==> src/rtl/current_memory_pkg.sv <==
`default_nettype none
// +--------------------------------------------------------------------------+
// | tetris : shared tile types, board coordinates and shape offset helpers   |
// | Revision: 1.0                                                            |
// +--------------------------------------------------------------------------+
package tetris;

  localparam int c_coord_w = 8;

  typedef enum logic [2:0] {
    eNon = 3'd0,
    eI   = 3'd1,
    eO   = 3'd2,
    eT   = 3'd3,
    eS   = 3'd4,
    eZ   = 3'd5,
    eJ   = 3'd6,
    eL   = 3'd7
  } tile_type_e;

  typedef struct packed {
    logic [c_coord_w-1:0] x;
    logic [c_coord_w-1:0] y;
  } point_t;

  typedef logic signed [2:0] offset_t;

  typedef struct packed {
    offset_t dx;
    offset_t dy;
  } cell_offset_t;

  typedef cell_offset_t [3:0] shape_t;

  function automatic cell_offset_t mk_off(input int dx, input int dy);
    cell_offset_t o;
    o.dx = offset_t'(dx);
    o.dy = offset_t'(dy);
    return o;
  endfunction

  // Angle-0 footprint; rotatable shapes stay within -1..1 so rotation never overflows.
  function automatic shape_t base_shape(input tile_type_e t);
    shape_t s;
    s = '0;
    case (t)
      eI: begin s[0] = mk_off( 0, 0); s[1] = mk_off(1, 0); s[2] = mk_off( 2, 0); s[3] = mk_off(3, 0); end
      eO: begin s[0] = mk_off( 0, 0); s[1] = mk_off(1, 0); s[2] = mk_off( 0, 1); s[3] = mk_off(1, 1); end
      eT: begin s[0] = mk_off(-1, 0); s[1] = mk_off(0, 0); s[2] = mk_off( 1, 0); s[3] = mk_off(0, 1); end
      eS: begin s[0] = mk_off( 0, 0); s[1] = mk_off(1, 0); s[2] = mk_off(-1, 1); s[3] = mk_off(0, 1); end
      eZ: begin s[0] = mk_off(-1, 0); s[1] = mk_off(0, 0); s[2] = mk_off( 0, 1); s[3] = mk_off(1, 1); end
      eJ: begin s[0] = mk_off(-1, 0); s[1] = mk_off(0, 0); s[2] = mk_off( 1, 0); s[3] = mk_off(1, 1); end
      eL: begin s[0] = mk_off(-1, 0); s[1] = mk_off(0, 0); s[2] = mk_off( 1, 0); s[3] = mk_off(-1, 1); end
      default: s = '0;
    endcase
    return s;
  endfunction

  function automatic cell_offset_t rotate(input cell_offset_t o, input logic [1:0] angle);
    cell_offset_t r;
    case (angle)
      2'd1:    begin r.dx = -o.dy; r.dy =  o.dx; end
      2'd2:    begin r.dx = -o.dx; r.dy = -o.dy; end
      2'd3:    begin r.dx =  o.dy; r.dy = -o.dx; end
      default: r = o;
    endcase
    return r;
  endfunction

endpackage
`default_nettype wire

==> src/rtl/current_memory_if.sv <==
`default_nettype none
// +--------------------------------------------------------------------------+
// | current_memory_if : executor <-> current-tile memory bus                 |
// | Revision: 1.0                                                            |
// +--------------------------------------------------------------------------+
interface current_memory_if;
  import tetris::*;

  logic             set_v_i;
  tile_type_e       type_i;
  logic [1:0]       angle_i;
  logic             pos_v_i;
  point_t           pos_i;

  tile_type_e       type_o;
  logic [1:0]       angle_o;
  point_t           pos_o;
  logic             is_ready_o;
  point_t [3:0]     cells_o;
  logic             cells_v_o;
  logic             oob_o;

  modport master (
    output set_v_i, type_i, angle_i, pos_v_i, pos_i,
    input  type_o, angle_o, pos_o, is_ready_o, cells_o, cells_v_o, oob_o
  );

  modport slave (
    input  set_v_i, type_i, angle_i, pos_v_i, pos_i,
    output type_o, angle_o, pos_o, is_ready_o, cells_o, cells_v_o, oob_o
  );

endinterface
`default_nettype wire

==> src/rtl/current_memory_tile_shape_rom.sv <==
`default_nettype none
// +--------------------------------------------------------------------------+
// | tile_shape_rom : combinational cell offset lookup by type/angle/index    |
// | Revision: 1.0                                                            |
// +--------------------------------------------------------------------------+
module tile_shape_rom
  import tetris::*;
(
  input  tile_type_e tile,
  input  logic [1:0] angle,
  input  logic [1:0] idx,
  output offset_t    dx,
  output offset_t    dy
);

  shape_t       w_shape;
  cell_offset_t w_base;
  cell_offset_t w_off;

  // The I bar only has two distinct orientations; O is rotation invariant.
  always_comb begin
    w_shape = base_shape(tile);
    w_base  = w_shape[idx];
    w_off   = w_base;
    case (tile)
      eI: begin
        if (angle[0]) begin
          w_off.dx = w_base.dy;
          w_off.dy = w_base.dx;
        end
      end
      eO, eNon: w_off = w_base;
      default:  w_off = rotate(w_base, angle);
    endcase
  end

  assign dx = w_off.dx;
  assign dy = w_off.dy;

endmodule
`default_nettype wire

==> src/rtl/current_memory.sv <==
`default_nettype none
// +--------------------------------------------------------------------------+
// | current_memory : stored tile plus 4-cycle expansion to board cells       |
// | Revision: 1.0                                                            |
// +--------------------------------------------------------------------------+
module current_memory
  import tetris::*;
#(
  parameter int width_p  = 16,
  parameter int height_p = 32
) (
  input  logic             clk_i,
  input  logic             reset_n_i,
  current_memory_if.slave  bus
);

  typedef enum logic [0:0] {
    eIDLE   = 1'b0,
    eExpand = 1'b1
  } state_e;

  localparam int c_sum_w = c_coord_w + 2;
  localparam logic signed [c_sum_w-1:0] c_width_s  = c_sum_w'(width_p);
  localparam logic signed [c_sum_w-1:0] c_height_s = c_sum_w'(height_p);

  state_e       r_state;
  tile_type_e   r_type;
  logic [1:0]   r_angle;
  point_t       r_pos;
  point_t [3:0] r_cells;
  logic         r_cells_v;
  logic         r_oob;
  logic         r_ready;
  logic [1:0]   r_idx;

  offset_t                    w_dx;
  offset_t                    w_dy;
  logic signed [c_sum_w-1:0]  w_sum_x;
  logic signed [c_sum_w-1:0]  w_sum_y;
  logic                       w_cell_oob;
  logic                       w_accept;

  tile_shape_rom u_rom (
    .tile  (r_type),
    .angle (r_angle),
    .idx   (r_idx),
    .dx    (w_dx),
    .dy    (w_dy)
  );

  // Two guard bits keep both negative sums and overshoots past the board visible.
  assign w_sum_x = $signed({2'b00, r_pos.x}) + $signed({{(c_sum_w-3){w_dx[2]}}, w_dx});
  assign w_sum_y = $signed({2'b00, r_pos.y}) + $signed({{(c_sum_w-3){w_dy[2]}}, w_dy});

  assign w_cell_oob = w_sum_x[c_sum_w-1] | w_sum_y[c_sum_w-1] |
                      (w_sum_x >= c_width_s) | (w_sum_y >= c_height_s);

  assign w_accept = bus.set_v_i | bus.pos_v_i;

  always_ff @(posedge clk_i or negedge reset_n_i) begin
    if (!reset_n_i) begin
      r_state   <= eIDLE;
      r_type    <= eNon;
      r_angle   <= 2'd0;
      r_pos     <= '0;
      r_cells   <= '0;
      r_cells_v <= 1'b0;
      r_oob     <= 1'b0;
      r_ready   <= 1'b1;
      r_idx     <= 2'd0;
    end else begin
      case (r_state)
        eIDLE: begin
          if (w_accept) begin
            if (bus.set_v_i) begin
              r_type  <= bus.type_i;
              r_angle <= bus.angle_i;
            end
            if (bus.pos_v_i) begin
              r_pos <= bus.pos_i;
            end
            r_idx     <= 2'd0;
            r_cells_v <= 1'b0;
            r_oob     <= 1'b0;
            r_ready   <= 1'b0;
            r_state   <= eExpand;
          end
        end
        eExpand: begin
          r_cells[r_idx].x <= w_sum_x[c_coord_w-1:0];
          r_cells[r_idx].y <= w_sum_y[c_coord_w-1:0];
          r_idx            <= r_idx + 2'd1;
          // An empty tile occupies nothing, so it can never be out of bounds.
          if (r_type != eNon) begin
            r_oob <= r_oob | w_cell_oob;
          end
          if (r_idx == 2'd3) begin
            r_state   <= eIDLE;
            r_ready   <= 1'b1;
            r_cells_v <= (r_type != eNon);
          end
        end
        default: r_state <= eIDLE;
      endcase
    end
  end

  assign bus.type_o     = r_type;
  assign bus.angle_o    = r_angle;
  assign bus.pos_o      = r_pos;
  assign bus.is_ready_o = r_ready;
  assign bus.cells_o    = r_cells;
  assign bus.cells_v_o  = r_cells_v;
  assign bus.oob_o      = r_oob;

endmodule
`default_nettype wire

==> src/flat_wrapper.sv <==
// flat-port wrapper written by rule: the top's interface ports become plain ports
module current_memory_flat import tetris::*;
#(
  parameter int width_p  = 16,
  parameter int height_p = 32
)
  (clk_i, reset_n_i, bus_set_v_i, bus_type_i, bus_angle_i, bus_pos_v_i, bus_pos_i, bus_type_o, bus_angle_o, bus_pos_o, bus_is_ready_o, bus_cells_o, bus_cells_v_o, bus_oob_o);
  current_memory_if bus_i ();
  input  logic clk_i;
  input  logic reset_n_i;
  input wire logic [$bits(bus_i.set_v_i)-1:0] bus_set_v_i;
  input wire logic [$bits(bus_i.type_i)-1:0] bus_type_i;
  input wire logic [$bits(bus_i.angle_i)-1:0] bus_angle_i;
  input wire logic [$bits(bus_i.pos_v_i)-1:0] bus_pos_v_i;
  input wire logic [$bits(bus_i.pos_i)-1:0] bus_pos_i;
  output wire logic [$bits(bus_i.type_o)-1:0] bus_type_o;
  output wire logic [$bits(bus_i.angle_o)-1:0] bus_angle_o;
  output wire logic [$bits(bus_i.pos_o)-1:0] bus_pos_o;
  output wire logic [$bits(bus_i.is_ready_o)-1:0] bus_is_ready_o;
  output wire logic [$bits(bus_i.cells_o)-1:0] bus_cells_o;
  output wire logic [$bits(bus_i.cells_v_o)-1:0] bus_cells_v_o;
  output wire logic [$bits(bus_i.oob_o)-1:0] bus_oob_o;
  assign bus_i.set_v_i = bus_set_v_i;
  assign bus_i.type_i = bus_type_i;
  assign bus_i.angle_i = bus_angle_i;
  assign bus_i.pos_v_i = bus_pos_v_i;
  assign bus_i.pos_i = bus_pos_i;
  assign bus_type_o = bus_i.type_o;
  assign bus_angle_o = bus_i.angle_o;
  assign bus_pos_o = bus_i.pos_o;
  assign bus_is_ready_o = bus_i.is_ready_o;
  assign bus_cells_o = bus_i.cells_o;
  assign bus_cells_v_o = bus_i.cells_v_o;
  assign bus_oob_o = bus_i.oob_o;
  current_memory #(.width_p(width_p), .height_p(height_p)) u_core (.clk_i(clk_i), .reset_n_i(reset_n_i), .bus(bus_i));
endmodule
==> config.mk <==
export PLATFORM = asap7
export DESIGN_NAME = current_memory_flat
export DESIGN_NICKNAME = d
export VERILOG_FILES = /design/src/rtl/current_memory_pkg.sv /design/src/rtl/current_memory_if.sv /design/src/rtl/current_memory_tile_shape_rom.sv /design/src/rtl/current_memory.sv /design/src/flat_wrapper.sv
export SDC_FILE = /design/constraint.sdc
export NUM_CORES = 1
export LEC_CHECK = 0
export ABC_AREA = 1
export BUFFER_PORTS_ARGS = -buffer_cell BUFx2_ASAP7_75t_R
export CORE_UTILIZATION = 50
export CORNER = BC
export CTS_CLUSTER_DIAMETER = 40
export DETAILED_ROUTE_END_ITERATION = 16
export HOLD_SLACK_MARGIN = 12.0
export PLACE_DENSITY = 0.74
export RECOVER_POWER = 100
export SLEW_MARGIN = 40
export SYNTH_ARGS = -nofsm -noshare
export SYNTH_HDL_FRONTEND = slang
export SYNTH_SLANG_ARGS = --single-unit
==> constraint.sdc <==
# times in ps, capacitances in fF
create_clock -name clk_i -period 660 [get_ports clk_i]
set_input_delay 132 -clock clk_i [delete_from_list [all_inputs] [get_ports clk_i]]
set_output_delay 132 -clock clk_i [all_outputs]
set_load 3 [all_outputs]
### After elaboration in Yosys (flattened, before gate mapping)

Index checks and enable logic that the tools add are counted.

| cells by class | value |
|---|---|
| eq/ne operators | 14 |
| muxes and demuxes | 24 |
| reduce and logical (&&, ||, !) cells | 8 |
| bitwise operators | 6 |
| magnitude comparators | 4 |
| add/sub/neg operators | 5 |

Operators with widths:

| cell | number |
|---|---|
| 24-bit one-hot mux with 7 select lines | 1 |
| 64-bit bitwise mux | 2 |
| 16-bit demux with 2-bit select | 2 |
| 9-bit by 3-bit adder with 10-bit output | 2 |
| 6-bit one-hot mux with 3 select lines | 1 |
| 16-bit 2-to-1 mux | 1 |
| 6-bit binary-select mux with 2-bit select | 1 |
| 3-bit equality test (second input constant) | 4 |
| 6-bit 2-to-1 mux | 2 |
| 6-bit one-hot mux with 2 select lines | 1 |
| 10-bit by 6-bit >= comparator with 1-bit output (second input constant) | 1 |
| 10-bit by 7-bit >= comparator with 1-bit output (second input constant) | 1 |
| 8-bit 2-to-1 mux | 1 |
| 1-bit one-hot mux with 2 select lines | 4 |
| 2-bit equality test (second input constant) | 3 |
| 3-bit by 2-bit equality test with 1-bit output (second input constant) | 2 |
| 1-bit 2-to-1 mux | 6 |
| 3-bit negation | 2 |
| 3-bit AND reduction | 2 |
| 1-bit bitwise OR | 5 |
| 2-bit inequality test (second input constant) | 2 |
| 2-bit one-hot mux with 2 select lines | 1 |
| 2-bit AND reduction | 2 |
| 3-bit by 1-bit equality test with 1-bit output (second input constant) | 1 |
| other kinds (11) | 11 |

| storage, ports and cells | value |
|---|---|
| output and inout bits | 88 |
| input bits | 25 |
| register bits | 91 |
| word-level logic and storage cells | 78 |

### Logic depth before layout (Yosys ltp)

Gate-level depths: netlist of the first run.

| depth | value |
|---|---|
| depth after elaboration | 14 |
| mapped depth | 23 |
| mapped depth without buffers | 21 |

### Cells and area by module

A second synthesis of the first run with hierarchy kept.

| unflattened totals | value |
|---|---|
| cell total of the unflattened synthesis | 619 |
| area, all modules | 80.948 um^2 |

Modules (own cells, without submodules):

| module | instances | cells each | area an instance (um^2) | seq. area each (um^2) |
|---|---|---|---|---|
| current_memory | 1 | 551 | 73.746 | 34.496 |
| tile_shape_rom | 1 | 68 | 7.203 | 0.000 |

### Least setup slack after synthesis of the first run

Ideal clock, no wire load.

| path | value |
|---|---|
| kind | flip-flop to flip-flop |
| from | register u_core.r_type[1], in the netlist u_core.bus.type_o[1] |
| to | register u_core.r_oob, in the netlist u_core.bus.oob_o |
| path buffers | 2 |
| cell stages (with the launch flop) | 22 |
| setup slack | 286.6 ps |
| data arrival time | 358.4 ps |
| setup time | 15.0 ps |
| data required time | 645.0 ps |
| period minus slack after synthesis | 373.4 ps |
| path through | DFFASRHQNx1 > BUFx6f > OAI21x1 > AOI21x1 > NAND2x1 > NAND2x1 > NOR2x1 > OAI21x1 > AOI21x1 > BUFx3 > NOR2x1 > INVx1 > FAx1 > INVx1 > OAI21x1 > OAI21x1 > AOI21x1 > XOR2x2 > AND2x2 > NAND2x1 > OAI21x1 > NAND2x1 |

| between the ends | value |
|---|---|
| cells in the longest elaborated chain, start to end | 14 |
| elaborated cells between the ends (all ways) | 30 |
| classes of those cells | add/sub (4); order compare (2); eq/ne (8); mux (8); bitwise (4); reduce/logical (4) |

RTL lines:

| what | line | text |
|---|---|---|
| start, declared | current_memory.sv:27 | `tile_type_e r_type;` |
| start signal, assigned | current_memory.sv:63 | `r_type <= eNon;` |
| start signal, assigned | current_memory.sv:76 | `r_type <= bus.type_i;` |
| 3-bit equality test, or another cell as far along | current_memory_pkg.sv:46 | `case (t)` |
| 24-bit one-hot mux with 7 select lines | current_memory_pkg.sv:46 |  |
| 6-bit binary-select mux with 2-bit select | current_memory_tile_shape_rom.sv:23 | `w_base = w_shape[idx];` |
| 6-bit 2-to-1 mux (not written as such) | current_memory_tile_shape_rom.sv:23 |  |
| 3-bit negation (on tied branches) | current_memory_pkg.sv:63, current_memory_pkg.sv:64, current_memory_pkg.sv:62 |  |
| 6-bit one-hot mux with 3 select lines | current_memory_pkg.sv:61 | `case (angle)` |
| 6-bit one-hot mux with 2 select lines | current_memory_tile_shape_rom.sv:25 | `case (tile)` |
| 9-bit by 3-bit adder with 10-bit output (on tied branches) | current_memory.sv:52, current_memory.sv:53 |  |
| 10-bit by 6-bit >= comparator with 1-bit output / 1-bit bitwise OR (equally long branches) | current_memory.sv:56, current_memory.sv:55 |  |
| 1-bit bitwise OR | current_memory.sv:55 | `assign w_cell_oob = w_sum_x[c_sum_w-1] \| w_sum_y[c_sum_w-1] \|` |
| 1-bit bitwise OR | current_memory.sv:56 | `(w_sum_x >= c_width_s) \| (w_sum_y >= c_height_s);` |
| 1-bit bitwise OR | current_memory.sv:95 | `r_oob <= r_oob \| w_cell_oob;` |
| 1-bit 2-to-1 mux | current_memory.sv:94 | `if (r_type != eNon) begin` |
| 1-bit one-hot mux with 2 select lines | current_memory.sv:72 | `case (r_state)` |
| end signal, assigned | current_memory.sv:95 |  |
| end, declared | current_memory.sv:32 | `logic r_oob;` |

Parallel ways exist; a longest one is shown, timed or not. The select of a mux whose other input is x is not followed.
A chain may end at the register's enable or synchronous reset.

### Worst setup path after layout of the first run

| path | value |
|---|---|
| from | register u_core.r_idx[0] |
| to | register u_core.r_oob, in the netlist u_core.bus.oob_o |

| between the ends | value |
|---|---|
| cells in the longest elaborated chain, start to end | 12 |
| elaborated cells between the ends (all ways) | 17 |
| classes of those cells | add/sub (4); order compare (2); mux (7); bitwise (4) |

RTL lines:

| what | line | text |
|---|---|---|
| start, declared | current_memory.sv:34 | `logic [1:0] r_idx;` |
| start signal, assigned | current_memory.sv:92 | `r_idx <= r_idx + 2'd1;` |
| 6-bit binary-select mux with 2-bit select * | current_memory_tile_shape_rom.sv:23 |  |
| 6-bit 2-to-1 mux (not written as such) * | current_memory_tile_shape_rom.sv:23 |  |
| 3-bit negation (on tied branches) | current_memory_pkg.sv:63, current_memory_pkg.sv:64, current_memory_pkg.sv:62 |  |
| 6-bit one-hot mux with 3 select lines | current_memory_pkg.sv:61 |  |
| 6-bit one-hot mux with 2 select lines * | current_memory_tile_shape_rom.sv:25 |  |
| 9-bit by 3-bit adder with 10-bit output (on tied branches) | current_memory.sv:52, current_memory.sv:53 |  |
| 10-bit by 6-bit >= comparator with 1-bit output / 1-bit bitwise OR (equally long branches) | current_memory.sv:56, current_memory.sv:55 |  |
| 1-bit bitwise OR | current_memory.sv:55 |  |
| 1-bit bitwise OR * | current_memory.sv:56 |  |
| 1-bit bitwise OR * | current_memory.sv:95 |  |
| 1-bit 2-to-1 mux * | current_memory.sv:94 |  |
| 1-bit one-hot mux with 2 select lines * | current_memory.sv:72 |  |

Mark *: on every way between the ends. The rest lies on a longest branch, timed or not. The select of a mux whose other input is x is not followed.

==> results of run 1 <==
## cells in the final DEF (no fill, tap or decap), types with 4 or more instances in the layout
| master | n |
|---|---|
| NOR3x1 | 4 |
| TIEHIx1 | 91 |
| NAND3x1 | 14 |
| AOI21x1 | 23 |
| AND3x1 | 29 |
| INVx1 | 119 |
| OA21x2 | 31 |
| NOR2x1 | 65 |
| AO21x1 | 69 |
| BUFx4 | 9 |
| OAI21x1 | 35 |
| NAND2x1 | 71 |
| XOR2x2 | 18 |
| AND2x2 | 15 |
| DFFASRHQNx1 | 91 |
| BUFx2 | 114 |
## layout make-up
cell class / count / share of cell area
repair buffers: 113 / 0.0862
tie cells: 91 / 0.0416
clock inverters: 4 / 0.00381
flip-flops and latches: 91 / 0.361
clock buffers: 12 / 0.0146
multi-input cells: 386 / 0.409
well taps: 92 / 0.0281
inverters: 121 / 0.0557
## worst max-delay path: stages, from the launching register on
cell	delay, ps
DFFASRHQNx1	81
INVx1	40
AOI21x1	23
AOI21x1	16
NOR2x1	13
AND3x1	53
INVx1	56
NAND3x1	33
NAND2x1	15
NOR2x1	15
AOI21x1	11
INVx1	10
OAI21x1	8
NAND2x1	19
NOR3x1	16
NAND2x1	11
OAI21x1	9
NAND2x1	9
## cells by family (layout without fill, tap and decap cells)
| family | after synthesis | after routing | share of synthesized area |
|---|---|---|---|
| adders and majority gates | 2 | 2 | 0.00503 |
| DFF | 91 | 91 | 0.425 |
| buffers and inverters | 148 | 250 | 0.0926 |
| other | 1 | 91 | 0.000539 |
| AOI/OAI and AO/OA | 160 | 160 | 0.200 |
| xor gates and xnor gates | 19 | 19 | 0.0375 |
| and+or+nand+nor | 205 | 205 | 0.240 |
## flip-flops by register name (all words and copies together) (netlist names)
register	flops
u_core.bus.cells_o	64
u_core.bus.pos_o	16
u_core.bus.type_o	3
u_core.bus.angle_o	2
u_core.r_idx	2
u_core.bus.cells_v_o	1
u_core.bus.is_ready_o	1
u_core.bus.oob_o	1
u_core.r_state	1
## metal layers
layer  track usage  vias to the layer above  routed length, um
M1               -                     2228                  -
M2           0.236                     3200                642
M3           0.190                      372                817
M4          0.0243                       73                177
M5          0.0311                        0                 62
M6               0                        0                  0
M7               0                        -                  0
## stage by stage
stage	setup WS [ps]	hold WS, ps	instances	cell area [um2]	util
floorplan	287	46.8	716	85.2	-
global placement	220	47.0	894	93.9	0.596
detailed placement	206	47.0	894	93.9	0.596
CTS	202	47.5	910	95.7	0.607
global route	180	49.5	910	95.6	0.606
finish	199	47.5	910	95.6	0.606
## worst paths after layout
kind | to | slack [ps] | start | depth (start not counted)
setup / recovery | u_core.bus.oob_o$_DFFE_PN0P_ | 199 | u_core.r_idx[0]$_DFFE_PN0P_ | 17
hold / removal | u_core.bus.is_ready_o$_DFFE_PN1P_ | 48 | u_core.bus.is_ready_o$_DFFE_PN1P_ | 2
setup reg to reg | u_core.bus.oob_o$_DFFE_PN0P_ | 199 | u_core.r_idx[0]$_DFFE_PN0P_ | 17
hold reg to reg | u_core.bus.is_ready_o$_DFFE_PN1P_ | 48 | u_core.bus.is_ready_o$_DFFE_PN1P_ | 2
max in group asynchronous | u_core.bus.is_ready_o$_DFFE_PN1P_ | 418 | reset_n_i | 2
min in group asynchronous | u_core.bus.type_o[0]$_DFFE_PN0P_ | 92 | reset_n_i | 1
==> run metrics, run 1 <==
status finished clean; largest net degree at the start of global routing 61; CTS Buf Count 9; synth top area cells DFFASRHQNx1 42%, NAND2x1 7.5%, AO21x1 7.4%; first drt pass iteration count 5; initial core utilization 0.515; maximum clock path buffer count 2; DP HPWL around 1300 um; FMAX 2170 MHz; count leader, synth INVx1; GP Congestion 0.564; Worst Setup End Kind register; chip width roughly 15 um; Cells after Synth 626; CP Class reg2reg; main flop type after synthesis DFFASRHQNx1; Die Area 217 um2; total grt overflow 0; Netlist Area Pre-Place 81.2 um2; nets between 800 and 900; Post-CTS Hold Buffers 0; Ports around 110; crit path max fanout 12; htree depth 3; crit path time final 461 ps; Mean Syn Cell Area 0.130 um2; synth cell count leaders 117 x INVx1, 91 x DFFASRHQNx1, 70 x NAND2x1; final wirelength between 1500 and 2000 um; share of layout cells above drive strength 1 0.246; Layout Skew 3.53 ps; Die H 14.7 um; Tcrit/Tclk final 0.699; RSZ-0062 raised after global routing false; warnings from Yosys 1; Port Buf Inserts 112; vias in the first global route 5322; initial drt markers 137; first-pass GRT wire length 2680 um; PostCTS Resize Cnt 0; core area 158 um2; max-cap viol count 0; drt via density around 6.5; DRC viols 0; CTS sink cnt 91; number of antenna-violating nets in the routed design 0; Final Max Tran Viols 0; Worst EP arrival 497 ps; # setup viols final 0; post-synth top area cell DFFASRHQNx1; Hold Vio Cnt, Final 0; # diodes 0; register area share after synthesis 0.425; CTS tree built; library cells used by synthesis 27; Clk Latency, worst-skew pair 50 ps; top cell type's share of synthesized area 0.425; Via Count about 6000; WL per Instance between 1.5 and 2 um; all-layer global routing usage 0.0981; Reg clk slew, reported paths 20 ps; Sequential Area between 30 and 40 um2; Layout area overhead 17.7%; Post-CTS Setup Bufs 0; Critical Path RT 696 ps; Slew @ Worst Pin around 210 ps; multi-input gate area in the final layout 39.1 um2; crit start category register; Fin Setup TNS 0 ps; Relative slew margins 0.348; Fillers 900; ys async rst share 1.00; flops & latches, synth 91; row cnt 46; CTS Root Cell BUFx4; HP Class reg2reg
Power of run 1 is not shown: default switching activity piles up to over one toggle a cycle in this logic, so the estimate is an artifact.
==> inputs of run 2 (changes only) <==
--- a/config.mk
+++ b/config.mk
@@ -12,7 +12,7 @@
 export CTS_CLUSTER_DIAMETER = 40
 export DETAILED_ROUTE_END_ITERATION = 16
 export HOLD_SLACK_MARGIN = 12.0
-export PLACE_DENSITY = 0.74
+export PLACE_DENSITY = 0.77
 export RECOVER_POWER = 100
 export SLEW_MARGIN = 40
 export SYNTH_ARGS = -nofsm -noshare
==> constraint.sdc (replaced) <==
# times in ps, capacitances in fF
create_clock -name clk_i -period 380 [get_ports clk_i]
set_input_delay 76 -clock clk_i [delete_from_list [all_inputs] [get_ports clk_i]]
set_output_delay 76 -clock clk_i [all_outputs]
set_load 3 [all_outputs]
==> run 2 against run 1 <==
Cell area increased by 2.4%. Die area stayed put. Worst hold slack worse by 2.2 ps. Critical path type unchanged. Via count rose by 1.1%.
==> run metrics, run 2 (same netlist as run 1, synthesis figures left out) <==
# diodes 0; CTS Buf Count 9; pre-CTS setup slack -2.44 ps; total grt overflow 0; reg2reg path depth 17; final design utilization 0.621; Largest register FFs 64; crit path max fanout 10; Port Buf Inserts 112; crit start category register; Final WS setup between 10 and 15 ps; Layout area overhead 20.5%; Die H 14.7 um; chip width 14.7 um; Clk Latency, worst-skew pair 50 ps; number of antenna-violating nets in the routed design 0; Via Count 5937; GP Congestion 0.554; nets 862; Die Area roughly 220 um2; Critical Path RT 416 ps; # setup viols final 0; most used cell, CP NAND2x1; initial drt markers 140; final wirelength 1710 um; Worst Setup End Kind register; HP Class in2async; status finished clean; Layout Skew roughly 3.7 ps; first drt pass iteration count 4; FMAX 2720 MHz; worst reg2reg startpoint u_core.bus.type_o[0]$_DFFE_PN0P_; Worst EP arrival 404 ps; Tcrit/Tclk final 0.966; core area 158 um2; commonest non-fill, non-tap cell in the layout BUFx2; Crit. Startpoint u_core.bus.type_o[0]$_DFFE_PN0P_; crit path time final roughly 370 ps; largest net degree at the start of global routing 54; worst reg2reg endpoint u_core.bus.oob_o$_DFFE_PN0P_; Reg2Reg Setup Slack ~13 ps; Relative slew margins 0.451; share of layout cells above drive strength 1 0.270; max-cap viol count 0; Reg clk slew, reported paths 22 ps; htree depth 3; critical path capture point u_core.bus.oob_o$_DFFE_PN0P_; first-pass GRT wire length 2670 um; commonest non-fill, non-tap cells in the layout 119 x BUFx2, 117 x INVx1, 91 x DFFASRHQNx1, 91 x TIEHIx1, 70 x NAND2x1; CTS Root Cell BUFx4; all-layer global routing usage 0.0976; initial core utilization 0.515; WL per Instance 1.83 um; Final Cell Area 97.9 um2; Final Max Tran Viols 0; CTS tree built; DRC viols 0; maximum clock path buffer count 2; CP peak stage delay 47 ps; RSZ-0062 raised after global routing false; Crit-path slowest cell DFFASRHQNx1; hold_ws 45.3 ps; drt via density 6.37; Slew @ Worst Pin roughly 180 ps; CP Class reg2reg; row cnt between 40 and 50; vias in the first global route 5504; DP HPWL 1320 um; Hold Vio Cnt, Final 0; cells along the critical path BUFx4f -> OAI21x1 -> AOI21x1 -> NAND2x1 -> NAND2x1 -> NAND2x1 -> AOI21x1 -> OAI21x1 -> BUFx3 -> XOR2x2 -> NAND2x1 -> OAI21x1 -> XOR2x2 -> AND2x2 -> NAND2x1 -> OAI21x1 -> NAND2x1; DP Area 94.8 um2; Ports about 110; CTS sink cnt 91
run 2: per-stage QoR:
step | std cells | TNS (ps)
3_5_place_dp | 903 | -2.44
6_report | 932 | 0
4_1_cts | 921 | 0
5_1_grt | 932 | 0
3_3_place_gp | 903 | 0
2_1_floorplan | 716 | 0
run 2: critical path: cells and delay by family, from the launching register on:
kind	cells	cell delay [ps]
compound gates	6	103
buf+inv	2	47
flops	1	47
simple gates	7	90
xor+xnor	2	62
run 2: repair_timing:
item / 4_1_cts / 5_1_grt
hold buffers: 0 / 0
endpoints found under the setup margin: 4 / 9
setup buffers: 2 / 11
pin swaps: 2 / 5
hold endpoints to repair: 0 / 0
gates resized for setup: 0 / 3
run 2: per-layer routing:
layer  routed length [um]  vias up  track usage  part of all wire
M1                      -     2271            -                 -
M5                     60        0       0.0295             0.035
M7                      0        -            0                 0
M4                    181       66       0.0254              0.11
M3                    835      375        0.193              0.49
M6                      0        0            0                 0
M2                    630     3225        0.231              0.37
run 2: cell type report:
type / count / area, um2
clock buffer: 10 / 1.15
clock inverter: 6 / 0.758
fill: 892 / 59.7
inverter: 121 / 5.37
multi-input combinational: 386 / 39.2
sequential: 91 / 34.5
tap: 92 / 2.68
tie: 91 / 3.98
timing repair buffer: 135 / 10.2
run 2: worst min path at each step:
stage / start / endpoint / slack (ps) / cells after the start
after floorplan: u_core.bus.cells_v_o$_DFFE_PN0P_ / u_core.bus.cells_v_o$_DFFE_PN0P_ / 47 / 2
after global placement: u_core.bus.is_ready_o$_DFFE_PN1P_ / u_core.bus.is_ready_o$_DFFE_PN1P_ / 47 / 2
after detailed placement: u_core.bus.is_ready_o$_DFFE_PN1P_ / u_core.bus.is_ready_o$_DFFE_PN1P_ / 48 / 2
after CTS: bus_type_i[0] / u_core.bus.type_o[0]$_DFFE_PN0P_ / 45 / 3
after global routing: bus_pos_i[8] / u_core.bus.pos_o[8]$_DFFE_PN0P_ / 42 / 3
final: reset_n_i / u_core.bus.type_o[0]$_DFFE_PN0P_ / 45 / 1
Power of run 2 is left out for the same reason.
==> inputs of run 3 (changes only) <==
--- a/config.mk
+++ b/config.mk
@@ -7,12 +7,12 @@
 export LEC_CHECK = 0
 export ABC_AREA = 1
 export BUFFER_PORTS_ARGS = -buffer_cell BUFx2_ASAP7_75t_R
-export CORE_UTILIZATION = 50
+export CORE_UTILIZATION = 52
 export CORNER = BC
 export CTS_CLUSTER_DIAMETER = 40
 export DETAILED_ROUTE_END_ITERATION = 16
 export HOLD_SLACK_MARGIN = 12.0
-export PLACE_DENSITY = 0.77
+export PLACE_DENSITY = 0.79
 export RECOVER_POWER = 100
 export SLEW_MARGIN = 40
 export SYNTH_ARGS = -nofsm -noshare
==> run 3 against run 2 <==
Wire length down 0.23%. Core utilization up 2.5 points. Die area down 3.3%. Critical path type unchanged. Count of clock-buffer cells in the layout unchanged. First-iteration DRC count down 27%. Worst setup slack worse by 1.4 ps. Flip-flop and latch count unchanged. Final cell count down 0.64%. Via count up 0.99%. Non-clock buffer count down 4. Critical path depth up 3. Critical endpoint unchanged. Maximum frequency down 0.37%.
==> run metrics, run 3 (same netlist as run 1, synthesis figures left out) <==
status finished clean; CTS tree built; Hold Vio Cnt, Final 0; Largest register FFs between 60 and 70; all-layer global routing usage 0.100; DRC viols 0; crit start category register; final design utilization 0.646; Die Area 210 um2; total grt overflow 0; # setup viols final 0; share of layout cells above drive strength 1 0.269; most used cell, CP OAI21x1; chip width 14.5 um; row cnt 45; Port Buf Inserts ~110; CP peak stage delay roughly 42 ps; CTS sink cnt around 90; htree depth 3; Crit-path slowest cell DFFASRHQNx1; commonest non-fill, non-tap cells in the layout 118 x BUFx2, 117 x INVx1, 91 x DFFASRHQNx1, 91 x TIEHIx1; # diodes 0; Slew @ Worst Pin 135 ps; commonest non-fill, non-tap cell in the layout BUFx2; Final WS setup 11.6 ps; CTS Root Cell BUFx4; largest net degree at the start of global routing 40; HP Class in2async; hold_ws slightly below 30 ps; first drt pass iteration count 3; final wirelength 1700 um; Worst Setup End Kind register; Worst EP arrival 405 ps; number of antenna-violating nets in the routed design 0; vias in the first global route 5481; pre-CTS setup slack -0.831 ps; first-pass GRT wire length 2680 um; Relative slew margins 0.578; cell family with most CP delay simple AND/OR/NAND/NOR gates; CTS Buf Count 9; core area about 150 um2; Layout Skew 3.15 ps; GP Congestion 0.546; CP Class reg2reg; Via Count 5996; FMAX 2710 MHz; maximum clock path buffer count 2; worst reg2reg startpoint u_core.bus.type_o[1]$_DFFE_PN0P_; Clk Latency, worst-skew pair 49 ps; Worst Path Buf+Inv 4; DP HPWL 1310 um; cells along the critical path BUFx3 -> AND2x2 -> AND3x1 -> INVx1 -> OAI21x1 -> NOR2x1 -> OAI21x1 -> AOI21x1 -> BUFx2 -> NOR2x2 -> NOR2x1 -> INVx1 -> OAI21x1 -> AO21x1 -> AND2x2 -> OAI21x1 -> NOR2x1 -> NAND2x1 -> OAI21x1 -> NAND2x1; initial drt markers 102; Tcrit/Tclk final 0.969; Ports approximately 110; Layout area overhead 20.1%; nets about 860; Final Max Tran Viols 0; Reg clk slew, reported paths about 22 ps; crit path max fanout 12; Fillers 847; Critical Path RT 416 ps; WL per Instance 1.84 um; initial core utilization 0.538; max-cap viol count 0; RSZ-0062 raised after global routing false; Crit. Startpoint u_core.bus.type_o[1]$_DFFE_PN0P_; drt via density around 6.5; crit path time final approximately 370 ps; Die H ~14 um
-- run 3: cell count changes in the layout (fill, tap and decap cells not counted), sizes merged --
cell  change
BUF       -4
-- run 3: area by class of cell --
class | count | area (um2) | area share
Tie cell | 91 | 3.98 | 0.0408
Timing Repair Buffer | 131 | 9.89 | 0.101
Sequential cell | 91 | 34.5 | 0.354
Clock inverter | 6 | 0.773 | 0.00792
Clock buffer | 10 | 1.09 | 0.0112
Multi-Input combinational cell | 386 | 39.3 | 0.403
Tap cell | 90 | 2.62 | 0.0269
Inverter | 121 | 5.37 | 0.0550
-- run 3: path summary, 6_finish.rpt --
path                                                 endpoint  slack (ps)  cells past startpoint
setup / recovery                 u_core.bus.oob_o$_DFFE_PN0P_          12                     20
hold / removal                u_core.bus.pos_o[1]$_DFFE_PN0P_          30                      1
setup reg to reg                 u_core.bus.oob_o$_DFFE_PN0P_          12                     20
hold reg to reg            u_core.bus.cells_o[58]$_DFFE_PN0P_          48                      2
max in group asynchronous   u_core.bus.cells_o[2]$_DFFE_PN0P_         255                      2
min in group clk_i           u_core.bus.pos_o[13]$_DFFE_PN0P_          46                      3
-- run 3: metal layers --
layer  vias up  routed length, um  GRT usage
M4          68                194     0.0258
M5           0                 59     0.0318
M2        3266                615      0.232
M6           0                  0          0
M3         399                833      0.200
M7           -                  0          0
M1        2263                  -          -
-- run 3: per-stage QoR --
step / TNS (ps) / area [um2] / cells
6_report: 0 / 97.6 / 926
5_1_grt: 0 / 97.6 / 926
4_1_cts: 0 / 96.8 / 919
3_5_place_dp: -0.831 / 94.8 / 902
3_3_place_gp: 0 / 94.8 / 902
2_1_floorplan: 0 / 85.2 / 716
-- run 3: repair_timing --
| action | in CTS | in global routing |
|---|---|---|
| hold buffers | 0 | 0 |
| setup buffers | 1 | 7 |
| pin swaps | 1 | 4 |
| gates resized for setup | 0 | 5 |
| setup endpoints to repair | 2 | 9 |
Power of run 3 is left out for the same reason.
